==> config.mk <==
export PLATFORM = asap7
export DESIGN_NAME = stream_mux2_arb
export DESIGN_NICKNAME = d
export VERILOG_FILES = /design/src/rtl/stream_mux_pkg.sv /design/src/rtl/rr_arb2_burst.sv /design/src/rtl/stream_mux2_arb.sv
export SDC_FILE = /design/constraint.sdc
export NUM_CORES = 1
export LEC_CHECK = 0
export BUFFER_PORTS_ARGS = -buffer_cell BUFx2_ASAP7_75t_R
export CORE_ASPECT_RATIO = 1.4
export CORE_MARGIN = 3
export CORE_UTILIZATION = 30
export CORNER = TC
export DETAILED_ROUTE_END_ITERATION = 7
export GPL_TIMING_DRIVEN = 0
export PLACE_DENSITY_LB_ADDON = 0.08
export SLEW_MARGIN = 20
export SYNTH_ARGS = -nofsm -noshare
export SYNTH_HDL_FRONTEND = slang
export SYNTH_SLANG_ARGS = --single-unit
==> constraint.sdc <==
# times in ps, capacitances in fF
create_clock -name clk -period 570 [get_ports clk]
set_clock_uncertainty 10 [all_clocks]
set_input_delay 28.5 -clock clk [delete_from_list [all_inputs] [get_ports clk]]
set_output_delay 28.5 -clock clk [all_outputs]
set_load 10 [all_outputs]
==> src/rtl/stream_mux_pkg.sv <==
// Shared constants for the two-input stream selector: source encoding, default sizing
// and the burst-counter width helper.
package stream_mux_pkg;

    localparam logic SRC_A = 1'b0;
    localparam logic SRC_B = 1'b1;

    localparam int DEF_WIDTH     = 8;
    localparam int DEF_MAX_BURST = 2;

    // The counter must be able to hold MAX_BURST itself, since it saturates there.
    function automatic int cnt_width(input int max_burst);
        return $clog2(max_burst + 1);
    endfunction

endpackage

==> src/rtl/rr_arb2_burst.sv <==
// Two-way round-robin arbiter with bounded bursts.
// Owns last_src and burst_cnt and produces the grant for the current cycle.
module rr_arb2_burst
    import stream_mux_pkg::*;
#(
    parameter int MAX_BURST = DEF_MAX_BURST
)
(
    input  logic clk,
    input  logic rst_n,
    input  logic i_a_valid,
    input  logic i_b_valid,
    input  logic i_out_free,
    input  logic i_xfer,
    output logic o_grant_vld,
    output logic o_grant_src
);

    localparam int              CW    = cnt_width(MAX_BURST);
    localparam logic [CW-1:0]   MAX_C = CW'(MAX_BURST);
    localparam logic [CW-1:0]   ONE_C = CW'(1);

    logic          r_last_src;
    logic [CW-1:0] r_burst_cnt;
    logic          w_grant_vld;
    logic          w_grant_src;

    always_comb begin
        w_grant_vld = 1'b0;
        w_grant_src = SRC_A;
        if (i_out_free) begin
            if (i_a_valid && i_b_valid) begin
                w_grant_vld = 1'b1;
                // Stay with the current source until its burst allowance is used up.
                w_grant_src = (r_burst_cnt < MAX_C) ? r_last_src : ~r_last_src;
            end else if (i_a_valid) begin
                w_grant_vld = 1'b1;
                w_grant_src = SRC_A;
            end else if (i_b_valid) begin
                w_grant_vld = 1'b1;
                w_grant_src = SRC_B;
            end
        end
    end

    assign o_grant_vld = w_grant_vld;
    assign o_grant_src = w_grant_src;

    // Reset state makes the first tie after reset go to A.
    always_ff @(posedge clk or negedge rst_n) begin
        if (!rst_n) begin
            r_last_src  <= SRC_B;
            r_burst_cnt <= MAX_C;
        end else if (i_xfer) begin
            if (w_grant_src == r_last_src) begin
                if (r_burst_cnt < MAX_C) begin
                    r_burst_cnt <= r_burst_cnt + ONE_C;
                end
            end else begin
                r_last_src  <= w_grant_src;
                r_burst_cnt <= ONE_C;
            end
        end
    end

endmodule

==> src/rtl/stream_mux2_arb.sv <==
// Two-input stream selector feeding the 2:1 data mux: arbitrates A/B, drives s0
// and holds the selected beat in an output register drained by valid/ready.
module stream_mux2_arb
    import stream_mux_pkg::*;
#(
    parameter int WIDTH     = DEF_WIDTH,
    parameter int MAX_BURST = DEF_MAX_BURST
)
(
    input  logic             clk,
    input  logic             rst_n,
    input  logic             a_valid,
    input  logic [WIDTH-1:0] a_data,
    output logic             a_ready,
    input  logic             b_valid,
    input  logic [WIDTH-1:0] b_data,
    output logic             b_ready,
    output logic             y_valid,
    output logic [WIDTH-1:0] y_data,
    output logic             s0,
    input  logic             y_ready
);

    logic             r_y_valid;
    logic [WIDTH-1:0] r_y_data;
    logic             r_s0;

    logic             w_out_free;
    logic             w_grant_vld;
    logic             w_grant_src;
    logic             w_a_ready;
    logic             w_b_ready;
    logic             w_xfer;
    logic [WIDTH-1:0] w_sel_data;

    assign w_out_free = !r_y_valid || y_ready;

    rr_arb2_burst #(
        .MAX_BURST (MAX_BURST)
    ) u_arb (
        .clk         (clk),
        .rst_n       (rst_n),
        .i_a_valid   (a_valid),
        .i_b_valid   (b_valid),
        .i_out_free  (w_out_free),
        .i_xfer      (w_xfer),
        .o_grant_vld (w_grant_vld),
        .o_grant_src (w_grant_src)
    );

    // Readies are held low while reset is asserted so no handshake can complete.
    assign w_a_ready = rst_n && w_out_free && w_grant_vld && (w_grant_src == SRC_A);
    assign w_b_ready = rst_n && w_out_free && w_grant_vld && (w_grant_src == SRC_B);

    assign w_xfer     = (a_valid && w_a_ready) || (b_valid && w_b_ready);
    assign w_sel_data = (w_grant_src == SRC_B) ? b_data : a_data;

    always_ff @(posedge clk or negedge rst_n) begin
        if (!rst_n) begin
            r_y_valid <= 1'b0;
            r_y_data  <= '0;
            r_s0      <= SRC_A;
        end else if (w_xfer) begin
            r_y_valid <= 1'b1;
            r_y_data  <= w_sel_data;
            r_s0      <= w_grant_src;
        end else if (y_ready) begin
            r_y_valid <= 1'b0;
        end
    end

    assign a_ready = w_a_ready;
    assign b_ready = w_b_ready;
    assign y_valid = r_y_valid;
    assign y_data  = r_y_data;
    assign s0      = r_s0;

endmodule

### Yosys cells after proc, flatten, opt, wreduce, memory -nomap -nowiden

Cells that the tools add are included.
Widths: inputs -> output; s select.

* $add $sub $neg: 1
* magnitude comparators: 1
* eq/ne operators: 2
* multiplexer cells: 13
* bitwise operators: 3
* reductions and logical operators: 13

Operator list (number)
* $mux 1: 10
* $mux 8: 1
* $logic_and 1x1->1: 7
* $mux 2: 2
* $reduce_and 2->1: 2
* $not 1->1: 3
* $add 2x1->2 const B: 1
* $logic_or 1x1->1: 2
* $lt 2x2->1 const B: 1
* $ne 2x2->1 const B: 1
* $reduce_bool 2->1: 1
* $eq 1x1->1: 1
* $logic_not 1->1: 1

* register bits after elaboration: 13
* input port bits: 21

### Depth between registers and ports, before layout

Gate-level depths: netlist (run 1).

* depth after elaboration: 9
* mapped depth: 7
* mapped depth without buffers: 4

### Hierarchy

A second synthesis (run 1) with hierarchy kept.

* cell total of the unflattened synthesis: 95
* area total of the unflattened synthesis: 12.087 um^2

Modules (own cells, without submodules)
* stream_mux2_arb: times used 1, cells each 70, area each 8.952 um^2
* rr_arb2_burst: times used 1, cells each 25, area each 3.135 um^2

### Worst setup path after synthesis (run 1)

No wires, ideal clock.

* path type: register to register
* start: register u_arb.r_burst_cnt[1]
* end: register r_y_data[1], in the netlist y_data[1]
* library setup time: 22.4 ps
* data arrival time: 212.0 ps
* required time: 537.6 ps
* setup slack: 325.5 ps
* cell stages (with the launch flop): 8
* cells stage by stage: DFFASRHQNx1 -> BUFx6f -> XNOR2x1 -> AO21x1 -> BUFx6f -> NOR2x2 -> BUFx12f -> AO221x2

RTL lines
* from (decl): RTL line rr_arb2_burst.sv:24 `logic [CW-1:0] r_burst_cnt;`
* from (signal assigned): RTL line rr_arb2_burst.sv:57 `r_burst_cnt <= r_burst_cnt + ONE_C;`
* $lt 2x2->1: RTL line rr_arb2_burst.sv:35 `w_grant_src = (r_burst_cnt < MAX_C) ? r_last_src : ~r_last_src;`
* $mux 1: RTL line rr_arb2_burst.sv:35
* $mux 1: RTL line rr_arb2_burst.sv:32 `if (i_a_valid && i_b_valid) begin`
* $mux 1: RTL line rr_arb2_burst.sv:31 `if (i_out_free) begin`
* $logic_and 1x1->1: RTL line stream_mux2_arb.sv:53 `assign w_b_ready = rst_n && w_out_free && w_grant_vld && (w_grant_src == SRC_B);`
* net b_ready: RTL line stream_mux2_arb.sv:17 `output logic b_ready,`
* $logic_and 1x1->1: RTL line stream_mux2_arb.sv:55 `assign w_xfer = (a_valid && w_a_ready) || (b_valid && w_b_ready);`
* $logic_or 1x1->1: RTL line stream_mux2_arb.sv:55
* to (signal assigned): RTL line stream_mux2_arb.sv:65 `r_y_data <= w_sel_data;`
* to (decl): RTL line stream_mux2_arb.sv:25 `logic [WIDTH-1:0] r_y_data;`

The timed path passes the listed nets, and every way through them passes these cells.
A chain may end at the register's enable or synchronous reset.

### Worst setup path in the final report (run 1)

* start: register r_y_valid, in the netlist y_valid
* end: output port b_ready

* cells in the longest elaborated chain, start to end: 5

RTL lines
* from (decl): RTL line stream_mux2_arb.sv:24 `logic r_y_valid;`
* from (signal assigned): RTL line stream_mux2_arb.sv:60 `r_y_valid <= 1'b0;`
* from (signal assigned): RTL line stream_mux2_arb.sv:64 `r_y_valid <= 1'b1;`
* from (signal assigned): RTL line stream_mux2_arb.sv:68 `r_y_valid <= 1'b0;`
* $logic_not 1->1 (*): RTL line stream_mux2_arb.sv:36 `assign w_out_free = !r_y_valid || y_ready;`
* $logic_or 1x1->1 (*): RTL line stream_mux2_arb.sv:36
* $mux 1 / $logic_and 1x1->1 (equally long branches): RTL line rr_arb2_burst.sv:31, stream_mux2_arb.sv:53
* $logic_and 1x1->1: RTL line stream_mux2_arb.sv:53
* $logic_and 1x1->1 (*): RTL line stream_mux2_arb.sv:53
* to (decl): RTL line stream_mux2_arb.sv:17

Mark *: on every way between the ends. The rest lies on a longest branch, timed or not.

==> results of run 1 <==
final timing paths:
| kind | slack [ps] | cells after the start | end | startpoint |
|---|---|---|---|---|
| setup / recovery | 255 | 6 | b_ready | y_valid$_DFFE_PN0P_ |
| hold reg to reg | 56 | 1 | u_arb.r_burst_cnt[0]$_DFFE_PN0P_ | u_arb.r_burst_cnt[0]$_DFFE_PN0P_ |
| hold / removal | 6 | 3 | y_valid$_DFFE_PN0P_ | y_ready |
| max in group asynchronous | 481 | 5 | y_valid$_DFFE_PN0P_ | rst_n |
| setup reg to reg | 321 | 6 | y_data[3]$_DFFE_PN0P_ | u_arb.r_last_src$_DFFE_PN1P_ |
| min in group asynchronous | 16 | 4 | u_arb.r_burst_cnt[1]$_DFFE_PN1P_ | rst_n |
critical path: cells and delay by family (launching register included):
family / cells / cell delay, ps
AND/OR/NAND/NOR: 1 / 16
buffers and inverters: 3 / 80
flip-flops: 1 / 81
AO/OA/AOI/OAI: 2 / 53
synthesized netlist by cell type:
cell,number,area share
AND2x2,2,0.016
AND3x1,12,0.097
AO21x1,4,0.032
AO221x1,1,0.013
AO221x2,7,0.10
AOI22x1,1,0.013
BUFx12f,1,0.024
BUFx2,2,0.013
BUFx6f,2,0.027
DFFASRHQNx1,13,0.46
INVx1,14,0.057
NAND3x1,1,0.015
NOR2x2,1,0.013
OA21x2,4,0.038
OAI21x1,3,0.032
OR3x1,1,0.0081
OR4x1,2,0.019
TIEHIx1,1,0.0040
XNOR2x1,1,0.016
logic make-up (layout without fill, tap and decap cells):
kind of cell           count (synthesis)  in the layout  share of synthesized area
XOR/XNOR                               1              1                     0.0162
buffers and inverters                 19             67                      0.121
AO/OA/AOI/OAI                         20             20                      0.233
other                                  1             13                    0.00405
flip-flops                            13             13                      0.456
AND/OR/NAND/NOR                       19             19                      0.169
layout make-up:
type | instances | area (sq um)
multi-input cells | 40 | 4.52
flip-flops and latches | 13 | 4.93
fillers | 182 | 17.6
repair buffers | 44 | 3.21
tie cells | 13 | 0.569
well taps | 50 | 1.46
inverters | 14 | 0.612
plain buffers | 5 | 0.700
clock buffers | 4 | 0.292
power by group through the flow:
stage	Combinational [uW]	Sequential (uW)	Clock, uW
6_report	60.1	36.8	16.2
4_1_cts	60.3	36.9	16.3
2_1_floorplan	47.4	37.2	0
3_5_place_dp	59.4	37.6	0
5_1_grt	62.9	37.2	17.4
3_3_place_gp	59.1	37.5	0
metal layers:
metal | track usage | wire [um] | vias to the layer above
M3 | 0.0435 | 136 | 55
M6 | 0 | 0 | 0
M1 | - | - | 359
M7 | 0 | 0 | -
M4 | 0.0170 | 38 | 19
M5 | 0.0189 | 31 | 0
M2 | 0.0501 | 108 | 490
metrics by stage:
stage	instance area (sq um)	hold WS [ps]	power, uW	util	worst slack, ps
floorplan	11.3	-8.17	84.6	-	326
global placement	15.1	28.2	96.6	0.446	299
detailed placement	15.1	27.9	97.0	0.446	300
CTS	15.8	0.0251	114	0.468	255
global route	16.3	3.91	118	0.480	247
finish	16.3	6.11	113	0.480	255
timing repair:
item	CTS	global route
setup endpoints to repair	0	0
hold buffers	6	6
hold endpoints to repair	15	6
setup buffers	0	0
state kept, by name, indices dropped and copies added (netlist names):
| name | cells |
|---|---|
| y_valid | 1 |
| s0 | 1 |
| u_arb.r_last_src | 1 |
| u_arb.r_burst_cnt | 2 |
| y_data | 8 |
==> results.toml, run 1 <==
[floorplanning]
core_area_sq_um = 33.9
die_x_um = 11.1
die-height_um = 13.1
initial_utilization = 0.319
fp-row-count = 25
io_pins = 33
die_area_sq_um = 145

[clock_network]
h-tree-depth = 1
root_buffer = "BUFx2"
cts_buffer_depth = 2
clock_sinks = 13
cts_tree = "done"
cts_resized = 0
cts-buffers-inserted = 3
clk_pin_slew_worst_paths_ps = 26
clk_latency_ps = 42

[power]
p_clk_frac = 0.143
power_frac_seq = 0.326
ir_drop_mv = 1.67
combPwrFrac = 0.531
power_switching_share = 0.440
power_density_nw_per_um2 = 6950
p_int_uw = 63.4
power.switching_uw = 49.8
p_leak_uw = 0.0108

[worst_setup_path]
cp_slowest_cell = "DFFASRHQNx1"
path_class = "flip-flop to primary output"
critPathMaxFanout = 10
slowest_delay_ps = 81
worstPathArrival_ps = 276
crit_path_end_kind = "primary output"
path_cells = "OAI21x1, AO21x1, BUFx6f, NOR2x2, BUFx12f, BUFx2"
cp-start-kind = "flip-flop"
crit_required_ps = 532

[drt]
routed_wl_um = 314
drt_iter0_drc = 44
wl_per_cell_um = 1.72
avgViaCountPerCell = 5.04
dr.pass1.iters = 4
antenna_left = 0
drcViolationCount = 0
vias = 923

[synthesis]
syn_area_sq_um = 10.8
syn_inst = 73
synthDistinctLibCells = 19
synth.yosys.warnings = 1
ys_seq_elements = 13
synth_seq_area_share = 0.456
syn_area_per_cell_sq_um = 0.148

[global_route]
grt_max_degree = 12
grt_pass1_vias = 885
grt_first_pass_wirelength_um = 461
grt_overflow = 0
grt_use_total = 0.0260

[finish]
fin_nets = 155
n_antenna_cell = 0
final_cells = 183
final_common_cell = "BUFx2"
drive_gt1_frac = 0.504
area_delta_synth_final_pct = 50.7
layout_common_cells = "BUFx2, INVx1, DFFASRHQNx1, TIEHIx1, AND3x1"

[flow_run]
cap_violations = 0

[timing]
finalSetupViolCount = 0
hold_viol_final = 0
rsz0062_at_grt = "no"
period_minus_slack_ps = 315
slew_headroom = 0.830
timing.final.crit_share = 0.552
drv_slew = 0
finalSetupTns_ps = 0
fmax_mhz = 3180
tightestPinTransition_ps = 54.4

[placement]
placed_cells = 167
hpwl_um = 252
io_buffers = 32
place.gp.congestion = 0.467

[min_path]
hp-class = "input port to flip-flop"

[run_status]
status = "finished clean"
Note: power is estimated with default switching activity, not from simulation.
==> run 2: changes to the inputs <==
==> constraint.sdc (replaced) <==
# times in ps, capacitances in fF
create_clock -name clk -period 310 [get_ports clk]
set_clock_uncertainty 10 [all_clocks]
set_input_delay 15.5 -clock clk [delete_from_list [all_inputs] [get_ports clk]]
set_output_delay 15.5 -clock clk [all_outputs]
set_load 10 [all_outputs]
==> run 2 against run 1 <==
  * Utilization rose by 2.0 points
  * Clock power is 83% higher
  * Sequential power rose by 83%
  * Power increased by 91%
  * Global-route usage about the same
==> results.toml, run 2 (same netlist as run 1, synthesis figures left out) <==
[finish]
drive_gt1_frac = 0.535
area_delta_synth_final_pct = 56.9
fin_nets = 164
post-route-util = 0.500
n_antenna_cell = 0
final_cells = 192
layout_common_cells = "BUFx2, INVx1, DFFASRHQNx1, TIEHIx1, AND3x1"
largest_register_ff_count = 8
final_common_cell = "BUFx2"
nFillCells = 184

[floorplanning]
die_x_um = 11.1
fp-row-count = 25
core_area_sq_um = 33.9
die_area_sq_um = 145
die-height_um = 13.1
initial_utilization = 0.319
io_pins = 33

[worst_setup_path]
cp-start-kind = "flip-flop"
crit_required_ps = 285
crit_path_end_kind = "primary output"
worstPathArrival_ps = 274
path_class = "flip-flop to primary output"
critPathMaxFanout = 10

[global_route]
grt_first_pass_wirelength_um = 473
grt_pass1_vias = 944
grt_overflow = 0
grt_max_degree = 14
grt_use_total = 0.0264

[timing]
slew_headroom = 0.805
tightestPinTransition_ps = 62.5
period_minus_slack_ps = 300
drv_slew = 0
finalSetupTns_ps = 0
timing.final.crit_share = 0.967
rsz0062_at_grt = "no"
holdWs_ps = 8.76
hold_viol_final = 0
finalSetupViolCount = 0
fmax_mhz = 3330

[run_status]
status = "finished clean"

[clock_network]
cts_buffer_depth = 2
cts-buffers-inserted = 3
cts_tree = "done"
h-tree-depth = 1
clock_sinks = 13
root_buffer = "BUFx2"
cts_resized = 0
clk_latency_ps = 42
clk_pin_slew_worst_paths_ps = 25

[drt]
antenna_left = 0
drt_iter0_drc = 39
drt-m2-wl_um = 110
routed_wl_um = 316
dr_wl_m3_um = 144
drcViolationCount = 0
dr.pass1.iters = 4
avgViaCountPerCell = 4.94
m4WireLength_um = 34
wl_per_cell_um = 1.65
vias = 948

[placement]
placed_cells = 167
place.gp.congestion = 0.467
io_buffers = 32
hpwl_um = 252

[power]
ir_drop_mv = 3.08
power_density_nw_per_um2 = 12800
p_leak_uw = 0.0115

[flow_run]
cap_violations = 0

[min_path]
hp-class = "input port to flip-flop"
run 2: metrics by stage:
step	instance area, sq um	total power [uW]	setup slack [ps]
2_1_floorplan	11.3	156	65.5
3_3_place_gp	15.1	178	58.9
3_5_place_dp	15.1	178	58.8
4_1_cts	16.8	217	7.85
5_1_grt	17.0	225	0.248
6_report	17.0	217	10.1
run 2: layout make-up:
cell class                      instances  area (sq um)  area share
Timing Repair Buffer                   53          3.88       0.229
Multi-Input combinational cell         40          4.52       0.267
Sequential cell                        13          4.93       0.291
Tie cell                               13         0.569      0.0335
Tap cell                               50          1.46      0.0860
Buffer                                  5         0.700      0.0413
Clock buffer                            4         0.292      0.0172
Inverter                               14         0.612      0.0361
run 2: per-layer routing:
metal | part of all wire | up-vias | track usage
M7 | 0 | - | 0
M6 | 0 | 0 | 0
M5 | 0.085 | 0 | 0.0172
M4 | 0.11 | 19 | 0.0175
M3 | 0.46 | 49 | 0.0469
M2 | 0.35 | 503 | 0.0489
M1 | - | 377 | -
run 2: worst paths after layout:
kind	to	slack (ps)	from	cells after the start
worst max-delay path	b_ready	10	y_valid$_DFFE_PN0P_	6
worst min-delay path	y_valid$_DFFE_PN0P_	9	b_valid	3
worst max register to register	y_data[3]$_DFFE_PN0P_	45	u_arb.r_burst_cnt[1]$_DFFE_PN1P_	8
worst min register to register	u_arb.r_burst_cnt[0]$_DFFE_PN0P_	56	u_arb.r_burst_cnt[0]$_DFFE_PN0P_	1
max in group asynchronous	u_arb.r_burst_cnt[1]$_DFFE_PN1P_	233	rst_n	4
min in group asynchronous	y_data[4]$_DFFE_PN0P_	15	rst_n	4
run 2: what timing repair did:
item	4_1_cts	5_1_grt
hold buffers	19	1
endpoints found under the hold margin	22	6
setup buffers	0	1
endpoints found under the setup margin	0	1
run 2: worst max-delay path: stages (launching register included):
cell and delay [ps]:
DFFASRHQNx1 81, OAI21x1 29, AO21x1 24, BUFx6f 22, NOR2x2 16, BUFx12f 23, BUFx2 35
run 2: report_power, final:
part | leakage, uW | internal, uW | switching, uW
combinational | 0.00898 | 49.9 | 70.0
sequential | 0.00225 | 60.4 | 6.83
clock | 0.000273 | 13.1 | 16.5
total | 0.0115 | 123 | 93.3
==> run 3: changes to the inputs <==
--- a/config.mk
+++ b/config.mk
@@ -6,13 +6,14 @@
 export NUM_CORES = 1
 export LEC_CHECK = 0
 export BUFFER_PORTS_ARGS = -buffer_cell BUFx2_ASAP7_75t_R
-export CORE_ASPECT_RATIO = 1.4
+export CORE_ASPECT_RATIO = 2
 export CORE_MARGIN = 3
 export CORE_UTILIZATION = 30
 export CORNER = TC
 export DETAILED_ROUTE_END_ITERATION = 7
 export GPL_TIMING_DRIVEN = 0
 export PLACE_DENSITY_LB_ADDON = 0.08
+export SETUP_SLACK_MARGIN = 15.0
 export SLEW_MARGIN = 20
 export SYNTH_ARGS = -nofsm -noshare
 export SYNTH_HDL_FRONTEND = slang
==> run 3 against run 2 <==
  * The flow now finishes with violations (hold timing)
  * Non-clock buffer count unchanged
  * Clock power is 2% lower
  * Combinational power barely moved
  * Worst setup slack better by 15 ps
  * Via count grew 1.9%
  * Hold slack worse by 10 ps
  * First-iteration DRC count decreased by 7.7%
  * Final area grew 2.2%
  * Wire length increased by 4.1%
  * Die area up 2.3%
  * Power rose by 0.43%
  * Flip-flop and latch count unchanged
  * Critical path type unchanged
  * Critical endpoint unchanged
  * Largest cell class unchanged
==> results.toml, run 3 (same netlist as run 1, synthesis figures left out) <==
[clock_network]
cts-buffers-inserted = 3
root_buffer = "BUFx2"
clk_latency_ps = 41
cts_tree = "done"
clk_pin_slew_worst_paths_ps = 23
clock_sinks = 13
h-tree-depth = 1
cts_buffer_depth = 2

[timing]
period_minus_slack_ps = 285
holdWs_ps = -1.20
timing.final.crit_share = 0.919
drv_slew = 0
hold_viol_final = 2
setup_slack_ps = 25.2
rsz0062_at_grt = "no"
slew_headroom = 0.800
finalSetupTns_ps = 0
fmax_mhz = 3510
finalSetupViolCount = 0
tightestPinTransition_ps = 64.1

[drt]
drcViolationCount = 0
dr_wl_m3_um = 153
vias = 966
dr.pass1.iters = 4
m4WireLength_um = 49
antenna_left = 0
routed_wl_um = 329
drt_iter0_drc = 36
drt-m2-wl_um = 100
wl_per_cell_um = 1.63
avgViaCountPerCell = 4.78

[power]
power_switching_share = 0.430
p_clk_frac = 0.133
combPwrFrac = 0.559
p_leak_uw = 0.0118
ir_drop_mv = 2.85
power_frac_seq = 0.308
p_int_uw = 124
power.switching_uw = 93.5
power_density_nw_per_um2 = 12600

[global_route]
grt_use_total = 0.0272
grt_first_pass_wirelength_um = 504
grt_overflow = 0
grt_max_degree = 14
grt_pass1_vias = 953

[worst_setup_path]
cp-start-kind = "flip-flop"
rr_endpoint = "y_data[2]$_DFFE_PN0P_"
worstPathArrival_ps = 259
r2r_slack_ps = 44
critPathMaxFanout = 10
crit_required_ps = 285
crit_path_end_kind = "primary output"
rr_worst_depth = 8
path_class = "flip-flop to primary output"
timing.rr.start = "u_arb.r_burst_cnt[1]$_DFFE_PN1P_"

[run_status]
status = "finished, violations left"
violations = "hold timing"

[min_path]
hp-class = "input port to async pin"

[finish]
n_antenna_cell = 0
largest_register_ff_count = 8
drive_gt1_frac = 0.535
design_area_sq_um = 17.3
layout_common_cells = "BUFx2, INVx1, DFFASRHQNx1, TIEHIx1, AND3x1"
final_common_cell = "BUFx2"
final_cells = 202
area_delta_synth_final_pct = 60.5
fin_nets = 164

[placement]
placed_cells = 177
io_buffers = 32
dpl_cell_area_sq_um = 15.4
place_ws_ps = 58.7
hpwl_um = 257
place.gp.congestion = 0.491

[floorplanning]
fp-row-count = 30
die-height_um = 14.5
die_area_sq_um = 148
io_pins = 33
die_x_um = 10.2
core_area_sq_um = 34.1
initial_utilization = 0.317

[flow_run]
cap_violations = 0
==> run 3: cell types whose count changed in the layout (fill, tap and decap cells not counted) <==
cell    delta
BUFx2      -2
BUFx3      +1
BUFx6f     +1
==> run 3: power groups by stage <==
stage	Combinational (uW)	Clock [uW]	Sequential, uW
floorplan	87.1	0	68.4
global placement	109	0	69.0
detailed placement	110	0	69.0
CTS	123	29.9	67.0
global route	127	31.2	67.5
finish	122	29.0	66.9
==> run 3: final cells by class <==
cell class | count | area [sq um]
tie cells | 13 | 0.569
repair buffers | 53 | 3.97
inverters | 14 | 0.612
fillers | 219 | 16.8
clock buffers | 4 | 0.292
plain buffers | 5 | 0.700
well taps | 60 | 1.75
flip-flops and latches | 13 | 4.93
multi-input cells | 40 | 4.52
==> run 3: how the worst max path moves through the flow <==
stage	slack (ps)	from	depth (start not counted)	endpoint
4_1_cts	16	u_arb.r_burst_cnt[1]$_DFFE_PN1P_	7	b_ready
3_3_place_gp	58	u_arb.r_last_src$_DFFE_PN1P_	6	b_ready
6_report	25	u_arb.r_burst_cnt[1]$_DFFE_PN1P_	7	b_ready
2_1_floorplan	66	u_arb.r_burst_cnt[1]$_DFFE_PN1P_	7	y_data[1]$_DFFE_PN0P_
5_1_grt	19	u_arb.r_burst_cnt[1]$_DFFE_PN1P_	7	b_ready
3_5_place_dp	59	u_arb.r_burst_cnt[1]$_DFFE_PN1P_	7	b_ready
==> run 3: critical path: stages (launching register included) <==
cell and delay [ps]:
DFFASRHQNx1 63, BUFx6f 25, XNOR2x1 20, AO21x1 23, BUFx6f 23, NOR2x2 16, BUFx12f 22, BUFx6f 22
==> run 3: layer usage <==
metal / vias to the layer above / global-route usage / part of all wire
M1: 377 / - / -
M2: 514 / 0.0468 / 0.30
M3: 55 / 0.0500 / 0.47
M4: 20 / 0.0207 / 0.15
M5: 0 / 0.0174 / 0.076
M6: 0 / 0 / 0
M7: - / 0 / 0
==> run 3: repair_timing <==
action                                  4_1_cts  5_1_grt
endpoints found under the setup margin        1        1
gates resized for setup                       1        2
hold buffers                                 19        0
endpoints found under the hold margin        22        0
setup buffers                                 2        0
==> run 3: through the flow <==
stage	power (uW)	util	hold slack, ps
after floorplan	156	-	-21.2
after global placement	178	0.452	14.4
after detailed placement	179	0.452	15.3
after CTS	220	0.506	0.789
after global routing	226	0.508	0.0178
final	218	0.508	-1.20
